$ cat src/rtl/controlador_funcionalidade.sv
// controlador_funcionalidade
// Consumes the 3-bit function code from the 7-to-3 encoder. It waits for the
// code to settle and for a debounced confirm press, then latches the code.
// The selected function runs for CF*RUN_UNIT cycles, with a one-hot activity
// vector. Completion, abort and selection errors are reported as
// single-cycle pulses. Every output comes straight from a flop.

module controlador_funcionalidade #(
    parameter int DEBOUNCE_CYCLES = 4,
    parameter int STABLE_CYCLES   = 3,
    parameter int RUN_UNIT        = 8
) (
    input  logic       clk,
    input  logic       rst,
    input  logic [2:0] CF,
    input  logic       CONFIRMA,
    input  logic       CANCELA,
    output logic [6:0] FUNC_ATIVA,
    output logic [2:0] CF_LATCH,
    output logic       BUSY,
    output logic       DONE,
    output logic       ABORTADO,
    output logic       ERRO
);

    localparam int RUN_W = $clog2(7 * RUN_UNIT);
    localparam int DEB_W = $clog2(DEBOUNCE_CYCLES + 1);
    localparam int STB_W = $clog2(STABLE_CYCLES + 1);

    typedef enum logic [1:0] {
        IDLE = 2'd0,
        RUN  = 2'd1,
        FIM  = 2'd2
    } state_t;

    // Input synchronisers
    logic             confirma_meta_r;
    logic             confirma_sync_r;
    logic             cancela_meta_r;
    logic             cancela_sync_r;

    // Debounce and press detection
    logic [DEB_W-1:0] deb_cnt_r;
    logic             deb_level_r;
    logic             deb_level_d_r;
    logic             press_s;

    // CF stability qualification
    logic [2:0]       cf_prev_r;
    logic [STB_W-1:0] stab_cnt_r;
    logic             stable_s;

    // FSM state, run counter and registered outputs
    state_t           state_r;
    state_t           state_nx_s;
    logic [RUN_W-1:0] run_cnt_r;
    logic [RUN_W-1:0] run_cnt_nx_s;
    logic [RUN_W-1:0] run_len_s;
    logic [2:0]       cf_latch_r;
    logic [2:0]       cf_latch_nx_s;
    logic [6:0]       func_ativa_r;
    logic [6:0]       func_ativa_nx_s;
    logic             busy_r;
    logic             busy_nx_s;
    logic             done_r;
    logic             done_nx_s;
    logic             abortado_r;
    logic             abortado_nx_s;
    logic             erro_r;
    logic             erro_nx_s;

    // Maps a code 1..7 onto its activity bit; code 0 selects nothing
    function automatic logic [6:0] code_to_onehot(input logic [2:0] code);
        logic [6:0] vec;
        case (code)
            3'd1:    vec = 7'b0000001;
            3'd2:    vec = 7'b0000010;
            3'd3:    vec = 7'b0000100;
            3'd4:    vec = 7'b0001000;
            3'd5:    vec = 7'b0010000;
            3'd6:    vec = 7'b0100000;
            3'd7:    vec = 7'b1000000;
            default: vec = 7'b0000000;
        endcase
        return vec;
    endfunction

    // Two-flop synchronisers for the raw confirm and cancel inputs
    always_ff @(posedge clk) begin
        if (rst) begin
            confirma_meta_r <= 1'b0;
            confirma_sync_r <= 1'b0;
            cancela_meta_r  <= 1'b0;
            cancela_sync_r  <= 1'b0;
        end else begin
            confirma_meta_r <= CONFIRMA;
            confirma_sync_r <= confirma_meta_r;
            cancela_meta_r  <= CANCELA;
            cancela_sync_r  <= cancela_meta_r;
        end
    end

    // Debounce: the level flips only after DEBOUNCE_CYCLES consecutive disagreeing samples
    always_ff @(posedge clk) begin
        if (rst) begin
            deb_cnt_r     <= {DEB_W{1'b0}};
            deb_level_r   <= 1'b0;
            deb_level_d_r <= 1'b0;
        end else begin
            deb_level_d_r <= deb_level_r;
            if (confirma_sync_r != deb_level_r) begin
                if (deb_cnt_r == DEB_W'(DEBOUNCE_CYCLES - 1)) begin
                    deb_level_r <= ~deb_level_r;
                    deb_cnt_r   <= {DEB_W{1'b0}};
                end else begin
                    deb_cnt_r   <= deb_cnt_r + DEB_W'(1);
                end
            end else begin
                deb_cnt_r <= {DEB_W{1'b0}};
            end
        end
    end

    assign press_s = deb_level_r & ~deb_level_d_r;

    // CF stability counter: clears on any change, saturates once the code has settled
    always_ff @(posedge clk) begin
        if (rst) begin
            cf_prev_r  <= 3'd0;
            stab_cnt_r <= {STB_W{1'b0}};
        end else begin
            cf_prev_r <= CF;
            if (CF != cf_prev_r) begin
                stab_cnt_r <= {STB_W{1'b0}};
            end else if (stab_cnt_r != STB_W'(STABLE_CYCLES)) begin
                stab_cnt_r <= stab_cnt_r + STB_W'(1);
            end else begin
                stab_cnt_r <= stab_cnt_r;
            end
        end
    end

    assign stable_s  = (stab_cnt_r == STB_W'(STABLE_CYCLES));
    // Run length is formed at counter width; 7*RUN_UNIT always fits in RUN_W bits
    assign run_len_s = RUN_W'(CF) * RUN_W'(RUN_UNIT);

    // Next-state, counter, latch and output decode; cancel outranks both press and expiry
    always_comb begin
        state_nx_s      = state_r;
        run_cnt_nx_s    = run_cnt_r;
        cf_latch_nx_s   = cf_latch_r;
        done_nx_s       = 1'b0;
        abortado_nx_s   = 1'b0;
        erro_nx_s       = 1'b0;
        func_ativa_nx_s = 7'b0000000;
        busy_nx_s       = 1'b0;
        case (state_r)
            IDLE: begin
                if (press_s && cancela_sync_r) begin
                    state_nx_s = IDLE;
                end else if (press_s && stable_s && (CF != 3'd0)) begin
                    state_nx_s    = RUN;
                    cf_latch_nx_s = CF;
                    run_cnt_nx_s  = run_len_s - RUN_W'(1);
                end else if (press_s) begin
                    erro_nx_s = 1'b1;
                end else begin
                    state_nx_s = IDLE;
                end
            end
            RUN: begin
                if (cancela_sync_r) begin
                    state_nx_s    = IDLE;
                    abortado_nx_s = 1'b1;
                end else if (run_cnt_r == {RUN_W{1'b0}}) begin
                    state_nx_s = FIM;
                    done_nx_s  = 1'b1;
                end else begin
                    run_cnt_nx_s = run_cnt_r - RUN_W'(1);
                end
            end
            FIM: begin
                state_nx_s = IDLE;
            end
            default: begin
                state_nx_s = IDLE;
            end
        endcase
        if (state_nx_s == RUN) begin
            busy_nx_s       = 1'b1;
            func_ativa_nx_s = code_to_onehot(cf_latch_nx_s);
        end else begin
            busy_nx_s       = 1'b0;
            func_ativa_nx_s = 7'b0000000;
        end
    end

    // State, counter and output registers
    always_ff @(posedge clk) begin
        if (rst) begin
            state_r      <= IDLE;
            run_cnt_r    <= {RUN_W{1'b0}};
            cf_latch_r   <= 3'd0;
            func_ativa_r <= 7'b0000000;
            busy_r       <= 1'b0;
            done_r       <= 1'b0;
            abortado_r   <= 1'b0;
            erro_r       <= 1'b0;
        end else begin
            state_r      <= state_nx_s;
            run_cnt_r    <= run_cnt_nx_s;
            cf_latch_r   <= cf_latch_nx_s;
            func_ativa_r <= func_ativa_nx_s;
            busy_r       <= busy_nx_s;
            done_r       <= done_nx_s;
            abortado_r   <= abortado_nx_s;
            erro_r       <= erro_nx_s;
        end
    end

    assign FUNC_ATIVA = func_ativa_r;
    assign CF_LATCH   = cf_latch_r;
    assign BUSY       = busy_r;
    assign DONE       = done_r;
    assign ABORTADO   = abortado_r;
    assign ERRO       = erro_r;

endmodule
$ cat config.mk
export PLATFORM = asap7
export DESIGN_NAME = controlador_funcionalidade
export DESIGN_NICKNAME = d
export VERILOG_FILES = /design/src/rtl/controlador_funcionalidade.sv
export SDC_FILE = /design/constraint.sdc
export NUM_CORES = 1
export LEC_CHECK = 0
export BUFFER_PORTS_ARGS = -buffer_cell BUFx4_ASAP7_75t_R
export CORE_ASPECT_RATIO = 0.7
export CORE_MARGIN = 3
export CORE_UTILIZATION = 50
export CORNER = BC
export CTS_BUF_LIST = BUFx16f_ASAP7_75t_R
export CTS_CLUSTER_DIAMETER = 10
export DETAILED_ROUTE_END_ITERATION = 7
export HOLD_SLACK_MARGIN = 5.0
export MAX_ROUTING_LAYER = M5
export PLACE_DENSITY = 0.73
export SYNTH_ARGS = -nofsm -noshare
export SYNTH_HDL_FRONTEND = slang
export SYNTH_SLANG_ARGS = --single-unit
$ cat constraint.sdc
# times in ps, capacitances in fF
create_clock -name clk -period 380 [get_ports clk]
set_clock_uncertainty 5 [all_clocks]
set_input_delay 38 -clock clk [delete_from_list [all_inputs] [get_ports clk]]
set_output_delay 38 -clock clk [all_outputs]
set_load 2 [all_outputs]
==> metrics.log, run 1 <==
[metrics] outcome: finished, final reports clean
[metrics] P_leak: around 0.017 µW
[metrics] ranking of synthesized cells by area: DFFHQNx1_ASAP7_75t_R 47%, INVx1_ASAP7_75t_R 6.0%, AND2x2_ASAP7_75t_R 5.6%, AND3x1_ASAP7_75t_R 5.2%, AOI21x1_ASAP7_75t_R 4.8%
[metrics] height of the die: between 10 and 15 µm
[metrics] kind of end point of the critical path: register
[metrics] fraction of the mapped netlist area in compound gates: 0.1660
[metrics] area share of and/or/nand/nor cells after synthesis: 0.2379
[metrics] post-detailed-route wirelength per cell: 1.652 µm
[metrics] final critical delay including setup and external delays: 213.7 ps
[metrics] cell with the most instances after synthesis: DFFHQNx1_ASAP7_75t_R
[metrics] Root Buffer Master: BUFx16f_ASAP7_75t_R
[metrics] Period Utilization, post-route: 0.5623
[metrics] worst-path fanout max: 13
[metrics] Slew Viols, Final: 0
[metrics] wire length of the first global-routing pass: ~600 µm
[metrics] clock-pin slew of the registers on the worst-case setup and hold paths: around 7.7 ps
[metrics] RePlAce Congestion: 0.5176
[metrics] number of antenna-violating nets in the routed design: 0
[metrics] total chip power: around 340 µW
[metrics] Setup crit start kind: register
[metrics] Commonest cells post-synth: 35 x DFFHQNx1_ASAP7_75t_R, 30 x INVx1_ASAP7_75t_R, 14 x AND2x2_ASAP7_75t_R
[metrics] count of TritonRoute iterations in the first routing pass: 2
[metrics] data required time at the worst endpoint: about 400 ps
[metrics] Gate power share: 0.038
[metrics] Max IR drop VDD: between 4 and 5 mV
[metrics] gate count after technology mapping: 160
[metrics] Detail Route M4 WL: approximately 31 µm
[metrics] worst min-delay path category: input port to register
[metrics] starting density of the core: 0.5401
[metrics] Main synth FF type: DFFHQNx1_ASAP7_75t_R
[metrics] area delta synth->final: 20.50%
[metrics] sequential-to-total area share from yosys stat: 0.4704
[metrics] largest net degree at the start of global routing: 21
[metrics] post-synthesis average cell area: 0.1356 µm²
[metrics] adder-cell area share of the yosys netlist: 0
[metrics] part of the power in the clock network: 0.535
[metrics] initial DRC count: 26
[metrics] final hold vios: 0
[metrics] sum of negative setup slack: 0 ps
[metrics] Yosys cell types: 29
[metrics] Routed M3 length: approximately 160 µm
[metrics] multi-input gate area in the final layout: approximately 10 µm²
[metrics] tightest hold margin: slightly below 20 ps
[metrics] Async SR Flop Fraction: 0
[metrics] overflow left after global routing: 0
[metrics] post-route DRC violation count: 0
[metrics] total number of placement rows: 19
[metrics] Total Nets Final: 189
[metrics] count of yosys warnings during synthesis: 1
[metrics] CORE AREA: about 40 µm²
[metrics] final core utilization: 0.6508
[metrics] syn nets: roughly 170
[metrics] number of buffer cells added on primary ports: 20
[metrics] clock latency on the worst-skew pair: 31 ps
[metrics] setup repair after global routing missed its margin: false
[metrics] setup slack on the worst flop-to-flop path: roughly 170 ps
[metrics] combined flip-flop and latch cell area: between 10 and 15 µm²
[metrics] main combinational cell family by area after synthesis: simple AND/OR/NAND/NOR gates
[metrics] maximum clock frequency: ~4700 MHz
[metrics] post-CTS repair timing setup buffer count: 0
[metrics] total length of routed wires: roughly 370 µm
[metrics] area share of the leading cell type in the synthesized netlist: 0.4704
[metrics] via-per-instance ratio: slightly above 6
[metrics] Routed M2 length: around 150 µm
[metrics] power per unit of standard cell area: 12820 nW/µm²
[metrics] TritonCTS clock tree: done
[metrics] deepest clock path buffer count: 2
[metrics] placed wire-length estimate after detailed placement: about 280 µm
[metrics] vias in the first global route: 1260
[metrics] # resized after CTS: 0
[metrics] sequential cell fraction of total power: 0.427
[metrics] total number of vias: 1347
[metrics] die width: about 14 µm
[metrics] number of fill cells: around 210
[metrics] deepest level of the CTS H-tree: 2
[metrics] Internal Dissipation: between 200 and 300 µW
[metrics] data arrival time at the worst-slack endpoint: 229 ps
[metrics] cts bufs inserted: 5
[metrics] net switching fraction of the power: 0.1938
[metrics] number of failing setup endpoints in the final timing report: 0
[metrics] antenna cell count: 0
[metrics] overall track demand over capacity in global routing: 0.03754
[metrics] top-level port count: 21
[metrics] Die ar.: 159.7 µm²
[metrics] combined area of all synthesized cells: between 20 and 25 µm²
[metrics] net switching component of the power: about 65 µW
[metrics] Worst Max-Slew Pin Slew: ~97 ps
[metrics] xor and xnor fraction of the mapped netlist area: 0.04435
[metrics] number of buffers inserted by hold repair at cts: 0
[metrics] worst-case headroom to the max-slew limit: 0.6984
[metrics] reported max-cap violation count: 0
[metrics] Seq cells post-synth: 35
[metrics] number of sinks driven by the clock tree: 35
[metrics] largest area contributor in the netlist: DFFHQNx1_ASAP7_75t_R
[metrics] proportion of layout cells with a drive suffix above 1: 0.3497
[metrics] Worst Setup Path Type: register to register
-- final cells by class --
type / instances / share of cell area
inverter: 30 / 0.05020
clock inverter: 3 / 0.005577
clock buffer: 5 / 0.06135
sequential: 35 / 0.3904
timing repair buffer: 20 / 0.07808
tap: 38 / 0.04239
multi-input combinational: 90 / 0.3720
-- final timing paths --
path	startpoint	endpoint	depth (start not counted)
setup / recovery	deb_level_r	FUNC_ATIVA[1]	5
hold / removal	CANCELA	cancela_meta_r	2
setup reg to reg	deb_level_r	FUNC_ATIVA[1]	5
hold reg to reg	confirma_meta_r	confirma_sync_r	1
-- cells in the final DEF (no fill, tap or decap), drive strengths merged --
| master | instances |
|---|---|
| DFFHQN | 35 |
| OA31 | 1 |
| AND3 | 13 |
| AO32 | 1 |
| XNOR2 | 4 |
| OR2 | 2 |
| OAI21 | 2 |
| AOI221 | 1 |
| BUF | 25 |
| NAND3 | 2 |
| OR3 | 4 |
| AO21 | 7 |
| INV | 33 |
| AOI21 | 9 |
| OA21 | 5 |
| AOI211 | 1 |
| OA211 | 4 |
| XOR2 | 2 |
| AND4 | 6 |
| OR4 | 2 |
| NOR2 | 4 |
| AND2 | 14 |
| NAND2 | 5 |
| AND5 | 1 |
-- layer usage --
layer | up-vias | share of wire | global-route usage
M1 | 567 | - | -
M2 | 697 | 0.41 | 0.06054
M3 | 66 | 0.45 | 0.05264
M4 | 17 | 0.085 | 0.01640
M5 | 0 | 0.049 | 0.01195
M6 | 0 | 0 | -
M7 | - | 0 | -
-- cell families (layout without fill, tap and decap cells) --
logic type | count (synthesis) | in the layout
and+or+nand+nor | 53 | 53
xor gates and xnor gates | 6 | 6
DFF | 35 | 35
AOI/OAI and AO/OA | 31 | 31
buffers and inverters | 35 | 58
-- state kept, by name, indices dropped and copies added, names as in the netlist --
| register | count |
|---|---|
| ABORTADO | 1 |
| CF_LATCH | 3 |
| DONE | 1 |
| ERRO | 1 |
| FUNC_ATIVA | 7 |
| cancela_meta_r | 1 |
| cancela_sync_r | 1 |
| cf_prev_r | 3 |
| confirma_meta_r | 1 |
| confirma_sync_r | 1 |
| deb_cnt_r | 3 |
| deb_level_d_r | 1 |
| deb_level_r | 1 |
| run_cnt_r | 6 |
| stab_cnt_r | 2 |
| state_r | 2 |
-- through the flow --
step,cell area (µm²),std cells,worst slack [ps]
floorplan,21.70,160,190.7
global placement,24.39,213,154.6
finish,26.14,221,166.3
global route,26.14,221,161.1
CTS,26.14,221,166.2
detailed placement,24.39,213,153.0
-- power by group through the flow --
stage,sequential [µW],combinational [µW],clock (µW)
finish,143,12.7,179
global route,143,13.2,185
CTS,143,12.7,181
detailed placement,146,12.7,0
global placement,146,12.5,0
floorplan,146,9.49,0
-- worst max-delay path, cell delays in order (launching register included) --
cell and delay (ps):
DFFHQNx1_ASAP7_75t_R 52, INVx1_ASAP7_75t_R 14, AND5x2_ASAP7_75t_R 37, AO32x2_ASAP7_75t_R 42, AND4x2_ASAP7_75t_R 33, AND3x1_ASAP7_75t_R 19
(Power assumes the default switching activity.)
==> run 2: changes to the inputs <==
==> constraint.sdc (replaced) <==
# times in ps, capacitances in fF
create_clock -name clk -period 200 [get_ports clk]
set_clock_uncertainty 5 [all_clocks]
set_input_delay 20 -clock clk [delete_from_list [all_inputs] [get_ports clk]]
set_output_delay 20 -clock clk [all_outputs]
set_load 2 [all_outputs]
==> run 2 against run 1 <==
Wire length up 7.7%. Register-to-register slack worse by 150 ps. First-iteration DRC count is 19% higher. Critical path depth is the same. Sequential power is 90% higher. Worst setup slack got worse by 150 ps. Cell area is 6.9% higher. Via count rose by 7.0%. Global-route usage grew 0.33 points. Combinational power increased by 120%. Clock power is 94% higher. Utilization rose by 4.5 points.
==> metrics.log, run 2 (synthesized netlist as in run 1, its figures left out) <==
[metrics] multi-input gate area in the final layout: 9.725 µm² (unchanged)
[metrics] combined flip-flop and latch cell area: 10.21 µm² (unchanged)
[metrics] vias in the first global route: 1424 (was 1260)
[metrics] Total Nets Final: 209 (was 189)
[metrics] largest net degree at the start of global routing: 14 (was 21)
[metrics] placed wire-length estimate after detailed placement: 312.3 µm (was 279.1 µm)
[metrics] number of buffer cells added on primary ports: 20 (unchanged)
[metrics] total number of vias: 1441 (was 1347)
[metrics] number of fill cells: 206 (was 213)
[metrics] number of failing setup endpoints in the final timing report: 0 (unchanged)
[metrics] sequential cell fraction of total power: 0.418 (was 0.427)
[metrics] TritonCTS clock tree: done (unchanged)
[metrics] deepest clock path buffer count: 2 (unchanged)
[metrics] RePlAce Congestion: 0.5404 (was 0.5176)
[metrics] post-route DRC violation count: 0 (unchanged)
[metrics] Gate power share: 0.044 (was 0.038)
[metrics] critical path's slowest cell: DFFHQNx1_ASAP7_75t_R (unchanged)
[metrics] min-delay src: CANCELA (unchanged)
[metrics] overall track demand over capacity in global routing: 0.04085 (was 0.03754)
[metrics] Final Instance Count excl. Fillers: 241 (was 221)
[metrics] biggest cell delay along the critical path: 39 ps (was 52 ps)
[metrics] net switching component of the power: 130.1 µW (was 64.95 µW)
[metrics] Period Utilization, post-route: 0.9383 (was 0.5623)
[metrics] net switching fraction of the power: 0.2008 (was 0.1938)
[metrics] P_leak: 0.01954 µW (was 0.01717 µW)
[metrics] overflow left after global routing: 0 (unchanged)
[metrics] post-CTS repair timing setup buffer count: 0 (unchanged)
[metrics] die width: 13.87 µm (unchanged)
[metrics] worst min-delay path category: input port to register (unchanged)
[metrics] most used cells in the layout excluding fill and tap cells: 35 x DFFHQNx1_ASAP7_75t_R, 30 x INVx1_ASAP7_75t_R, 20 x BUFx4_ASAP7_75t_R (was 35 x DFFHQNx1_ASAP7_75t_R, 32 x INVx1_ASAP7_75t_R, 20 x BUFx4_ASAP7_75t_R)
[metrics] via-per-instance ratio: 5.979 (was 6.095)
[metrics] sum of negative setup slack: 0 ps (unchanged)
[metrics] cts bufs inserted: 5 (unchanged)
[metrics] data arrival time at the worst-slack endpoint: 203 ps (was 229 ps)
[metrics] Worst Max-Slew Pin Slew: 43.20 ps (was 96.52 ps)
[metrics] Worst Setup Path Type: register to register (unchanged)
[metrics] antenna cell count: 0 (unchanged)
[metrics] Setup crit start kind: register (unchanged)
[metrics] post-detailed-route wirelength per cell: 1.631 µm (was 1.652 µm)
[metrics] area delta synth->final: 28.76% (was 20.50%)
[metrics] clock-pin slew of the registers on the worst-case setup and hold paths: 8 ps (about the same)
[metrics] dpl cells: 229 (was 213)
[metrics] power per unit of standard cell area: 23200 nW/µm² (was 12820 nW/µm²)
[metrics] starting density of the core: 0.5401 (unchanged)
[metrics] number of sinks driven by the clock tree: 35 (unchanged)
[metrics] height of the die: 11.51 µm (unchanged)
[metrics] Slew Viols, Final: 0 (unchanged)
[metrics] final hold vios: 0 (unchanged)
[metrics] total number of placement rows: 19 (unchanged)
[metrics] count of TritonRoute iterations in the first routing pass: 4 (was 2)
[metrics] initial DRC count: 31 (was 26)
[metrics] total length of routed wires: 393 µm (was 365 µm)
[metrics] worst-path fanout max: 7 (was 13)
[metrics] clock latency on the worst-skew pair: 32 ps (was 31 ps)
[metrics] start point of the critical path: deb_level_d_r (was deb_level_r)
[metrics] Die ar.: 159.7 µm² (unchanged)
[metrics] final core utilization: 0.6955 (was 0.6508)
[metrics] kind of end point of the critical path: register (unchanged)
[metrics] proportion of layout cells with a drive suffix above 1: 0.4236 (was 0.3497)
[metrics] worst-case headroom to the max-slew limit: 0.8650 (was 0.6984)
[metrics] top-level port count: 21 (unchanged)
[metrics] Max IR drop VDD: 7.415 mV (was 4.229 mV)
[metrics] Internal Dissipation: 518.0 µW (was 270.1 µW)
[metrics] Root Buffer Master: BUFx16f_ASAP7_75t_R (unchanged)
[metrics] most common cell after layout, fill and taps aside: DFFHQNx1_ASAP7_75t_R (unchanged)
[metrics] maximum clock frequency: 5329 MHz (was 4680 MHz)
[metrics] setup repair after global routing missed its margin: false (unchanged)
[metrics] outcome: finished, final reports clean (unchanged)
[metrics] chain of cells forming the critical path: INVx1 -> OA31x2 -> AO32x2 -> AND4x2 -> AND3x1 (was INVx1 -> AND5x2 -> AO32x2 -> AND4x2 -> AND3x1)
[metrics] wire length of the first global-routing pass: 653 µm (was 599 µm)
[metrics] final critical delay including setup and external delays: 187.7 ps (was 213.7 ps)
[metrics] number of antenna-violating nets in the routed design: 0 (unchanged)
[metrics] part of the power in the clock network: 0.538 (was 0.535)
[metrics] deepest level of the CTS H-tree: 2 (unchanged)
[metrics] reg-to-reg startpoint: deb_level_d_r (was deb_level_r)
[metrics] data required time at the worst endpoint: 216 ps (was 396 ps)
[metrics] cell area after layout: 27.94 µm² (was 26.14 µm²)
[metrics] reported max-cap violation count: 0 (unchanged)
[metrics] total placed instance area: 25.85 µm² (was 24.39 µm²)
[metrics] number of flip-flops in the largest register: 7 (unchanged)
[metrics] CORE AREA: 40.17 µm² (unchanged)
[run 2: worst max-delay path, delay by kind of cell (launching register included)]
family	cells	cell delay, ps
buf+inv	1	13
compound gates	2	67
flops	1	39
simple gates	2	52
[run 2: timing repair]
item,in CTS,in global routing
gates resized for setup,0,0
hold buffers,4,0
hold endpoints to repair,8,0
[run 2: path summary, 6_finish.rpt]
check / end / slack (ps) / depth (start not counted)
setup / recovery: FUNC_ATIVA[5] / 12 / 5
hold / removal: cancela_meta_r / 13 / 3
setup reg to reg: FUNC_ATIVA[5] / 12 / 5
hold reg to reg: cancela_sync_r / 29 / 1
[run 2: area by class of cell]
class	count	area share
Clock buffer	5	0.05741
Clock inverter	3	0.006785
Inverter	30	0.04697
Multi-Input combinational cell	90	0.3481
Sequential cell	35	0.3653
Tap cell	38	0.03967
Timing Repair Buffer	40	0.1357
[run 2: metrics by stage]
step | hold slack, ps | worst slack (ps) | total power, µW
after global placement | 27.88 | 8.472 | 303.5
after CTS | 12.66 | 12.82 | 650.8
after floorplan | 17.15 | 10.71 | 295.1
after global routing | 13.06 | 6.860 | 659.5
final | 12.79 | 12.34 | 648.1
after detailed placement | 28.28 | 7.397 | 304.0
[run 2: power groups by stage]
stage | Sequential, µW | Clock [µW] | Combinational [µW]
3_5_place_dp | 277 | 0 | 27.0
4_1_cts | 271 | 351 | 28.8
5_1_grt | 271 | 359 | 29.8
3_3_place_gp | 277 | 0 | 26.6
6_report | 271 | 348 | 28.5
2_1_floorplan | 277 | 0 | 18.0
[run 2: metal layers]
metal,GRT usage,wire [µm],vias up,share of wire
M7,-,0,-,0
M3,0.05768,183,59,0.47
M6,-,0,0,0
M1,-,-,607,-
M5,0.009955,14,0,0.036
M4,0.01738,31,20,0.079
M2,0.06844,164,755,0.42
==> run 3: changes to the inputs <==
==> constraint.sdc (replaced) <==
# times in ps, capacitances in fF
create_clock -name clk -period 200 [get_ports clk]
set_clock_uncertainty 5 [all_clocks]
set_input_delay 50 -clock clk [delete_from_list [all_inputs] [get_ports clk]]
set_output_delay 50 -clock clk [all_outputs]
set_load 2 [all_outputs]
==> run 3 against run 2 <==
Global-route usage rose by 0.11 points. Critical path type unchanged. First-iteration DRC count is 9.7% higher. Combinational power is essentially flat. Sequential power hardly changed. Worst hold slack better by 16 ps. Critical endpoint unchanged. Wire length is 4.3% higher. Largest power group unchanged. Total power is 6.8% higher. Worst setup slack got worse by 1.7 ps.
==> metrics.log, run 3 (synthesized netlist as in run 1, its figures left out) <==
[metrics] min-delay src: confirma_meta_r (was CANCELA)
[metrics] most common cell after layout, fill and taps aside: DFFHQNx1_ASAP7_75t_R (unchanged)
[metrics] Routed M3 length: 203 µm (was 183 µm)
[metrics] Root Buffer Master: BUFx16f_ASAP7_75t_R (unchanged)
[metrics] post-CTS repair timing setup buffer count: 0 (unchanged)
[metrics] Detail Route M4 WL: 37 µm (was 31 µm)
[metrics] net switching component of the power: 132.1 µW (was 130.1 µW)
[metrics] post-route DRC violation count: 0 (unchanged)
[metrics] Total Nets Final: 205 (was 209)
[metrics] cell area after layout: 27.99 µm² (was 27.94 µm²)
[metrics] proportion of layout cells with a drive suffix above 1: 0.4070 (was 0.4236)
[metrics] deepest level of the CTS H-tree: 2 (unchanged)
[metrics] dpl cells: 229 (unchanged)
[metrics] clock latency on the worst-skew pair: 31 ps (was 32 ps)
[metrics] TritonCTS clock tree: done (unchanged)
[metrics] combined flip-flop and latch cell area: 10.21 µm² (unchanged)
[metrics] multi-input gate area in the final layout: 9.725 µm² (unchanged)
[metrics] deepest clock path buffer count: 2 (unchanged)
[metrics] Hold Path End: confirma_sync_r (was cancela_meta_r)
[metrics] overall track demand over capacity in global routing: 0.04195 (was 0.04085)
[metrics] area delta synth->final: 29.03% (was 28.76%)
[metrics] post-detailed-route wirelength per cell: 1.730 µm (was 1.631 µm)
[metrics] worst-case headroom to the max-slew limit: 0.8612 (was 0.8650)
[metrics] number of fill cells: 212 (was 206)
[metrics] Slew Viols, Final: 0 (unchanged)
[metrics] biggest cell delay along the critical path: 40 ps (was 39 ps)
[metrics] worst flop-to-flop path endpoint: FUNC_ATIVA[5] (unchanged)
[metrics] antenna cell count: 0 (unchanged)
[metrics] vias in the first global route: 1417 (was 1424)
[metrics] height of the die: 11.51 µm (unchanged)
[metrics] data required time at the worst endpoint: 215 ps (was 216 ps)
[metrics] count of TritonRoute iterations in the first routing pass: 3 (was 4)
[metrics] Worst Max-Slew Pin Slew: 44.41 ps (was 43.20 ps)
[metrics] final critical delay including setup and external delays: 189.4 ps (was 187.7 ps)
[metrics] largest net degree at the start of global routing: 14 (unchanged)
[metrics] number of antenna-violating nets in the routed design: 0 (unchanged)
[metrics] outcome: finished, final reports clean (unchanged)
[metrics] part of the power in the clock network: 0.567 (was 0.538)
[metrics] reported max-cap violation count: 0 (unchanged)
[metrics] power per unit of standard cell area: 24730 nW/µm² (was 23200 nW/µm²)
[metrics] critical path's slowest cell: DFFHQNx1_ASAP7_75t_R (unchanged)
[metrics] number of flip-flops in the largest register: 7 (unchanged)
[metrics] number of cells on the worst reg-to-reg path: 5 (unchanged)
[metrics] most used cells in the layout excluding fill and tap cells: 35 x DFFHQNx1_ASAP7_75t_R, 31 x INVx1_ASAP7_75t_R, 20 x BUFx4_ASAP7_75t_R (was 35 x DFFHQNx1_ASAP7_75t_R, 30 x INVx1_ASAP7_75t_R, 20 x BUFx4_ASAP7_75t_R)
[metrics] Max IR drop VDD: 10.04 mV (was 7.415 mV)
[metrics] chain of cells forming the critical path: BUFx3 -> OA31x2 -> AO32x2 -> AND4x2 -> AND3x1 (was INVx1 -> OA31x2 -> AO32x2 -> AND4x2 -> AND3x1)
[metrics] Gate power share: 0.041 (was 0.044)
[metrics] net switching fraction of the power: 0.1908 (was 0.2008)
[metrics] final hold vios: 0 (unchanged)
[metrics] setup repair after global routing missed its margin: false (unchanged)
[metrics] total number of placement rows: 19 (unchanged)
[metrics] worst min-delay path category: register to register (was input port to register)
[metrics] starting density of the core: 0.5401 (unchanged)
[metrics] Worst Setup Path Type: register to register (unchanged)
[metrics] Setup crit start kind: register (unchanged)
[metrics] initial DRC count: 34 (was 31)
[metrics] Routed M2 length: 155 µm (was 164 µm)
[metrics] P_leak: 0.01966 µW (was 0.01954 µW)
[metrics] maximum clock frequency: 5280 MHz (was 5329 MHz)
[metrics] Final Instance Count excl. Fillers: 237 (was 241)
[metrics] minimum setup slack after placement: -16.50 ps (was 7.397 ps)
[metrics] data arrival time at the worst-slack endpoint: 205 ps (was 203 ps)
[metrics] placed wire-length estimate after detailed placement: 323.3 µm (was 312.3 µm)
[metrics] kind of end point of the critical path: register (unchanged)
[metrics] start point of the critical path: deb_level_r (was deb_level_d_r)
[metrics] wire length of the first global-routing pass: 672 µm (was 653 µm)
[metrics] CORE AREA: 40.17 µm² (unchanged)
[metrics] sequential cell fraction of total power: 0.392 (was 0.418)
[metrics] clock-pin slew of the registers on the worst-case setup and hold paths: 8 ps (about the same)
[metrics] post-route setup slack: 10.60 ps (was 12.34 ps)
[metrics] total length of routed wires: 410 µm (was 393 µm)
[metrics] Die ar.: 159.7 µm² (unchanged)
[metrics] setup slack on the worst flop-to-flop path: 11 ps (was 12 ps)
[metrics] Period Utilization, post-route: 0.9470 (was 0.9383)
[metrics] cts bufs inserted: 5 (unchanged)
[metrics] number of buffer cells added on primary ports: 20 (unchanged)
[metrics] # resized after CTS: 0 (unchanged)
[metrics] number of failing setup endpoints in the final timing report: 0 (unchanged)
[metrics] worst hold path cell count: 1 (was 3)
[metrics] total placed instance area: 25.97 µm² (was 25.85 µm²)
[metrics] Internal Dissipation: 560.1 µW (was 518.0 µW)
[metrics] overflow left after global routing: 0 (unchanged)
[metrics] number of buffers inserted by hold repair at cts: 0 (was 4)
[metrics] total number of vias: 1431 (was 1441)
[metrics] number of sinks driven by the clock tree: 35 (unchanged)
[metrics] via-per-instance ratio: 6.038 (was 5.979)
[metrics] top-level port count: 21 (unchanged)
[metrics] worst-path fanout max: 7 (unchanged)
[metrics] die width: 13.87 µm (unchanged)
[metrics] RePlAce Congestion: 0.5395 (was 0.5404)
[metrics] reg-to-reg startpoint: deb_level_r (was deb_level_d_r)
## run 3: worst max-delay path by stage
stage,to,slack (ps),cells past startpoint
after floorplan,run_cnt_r[4],0.8,6
after global placement,FUNC_ATIVA[2],-15,7
after detailed placement,FUNC_ATIVA[5],-17,7
after CTS,FUNC_ATIVA[1],10,5
after global routing,FUNC_ATIVA[5],4,5
final,FUNC_ATIVA[5],11,5
## run 3: per-stage QoR
stage	hold slack, ps	total power (µW)	utilization	TNS [ps]
2_1_floorplan	27.81	295.1	-	0
3_3_place_gp	28.34	305.0	0.6465	-172.4
3_5_place_dp	28.64	305.4	0.6465	-185.5
4_1_cts	29.18	692.9	0.6969	0
5_1_grt	30.39	704.7	0.6969	0
6_report	29.05	692.2	0.6969	0
## run 3: layout make-up
cell class / count / area share
Clock buffer: 6 / 0.06875
Clock inverter: 2 / 0.003646
Inverter: 30 / 0.04688
Multi-Input combinational cell: 90 / 0.3474
Sequential cell: 35 / 0.3646
Tap cell: 38 / 0.03958
Timing Repair Buffer: 36 / 0.1292
## run 3: critical path: cells and delay by family (launching register included)
kind / cells / cell delay [ps]
AOI/OAI and AO/OA: 2 / 62
and+or+nand+nor: 2 / 51
DFF: 1 / 40
buffers and inverters: 1 / 20
## run 3: layer usage
layer / GRT usage / part of all wire / vias to the layer above
M1: - / - / 599
M2: 0.06614 / 0.38 / 755
M3: 0.06459 / 0.50 / 56
M4: 0.01615 / 0.090 / 21
M5: 0.009706 / 0.034 / 0
M6: - / 0 / 0
M7: - / 0 / -
## run 3: power by group through the flow
stage | registers, µW | clock network, µW | logic, µW
after floorplan | 277 | 0 | 18.0
final | 271 | 393 | 28.4
after CTS | 271 | 393 | 28.6
after global routing | 270 | 405 | 29.5
after detailed placement | 277 | 0 | 28.4
after global placement | 277 | 0 | 28.1
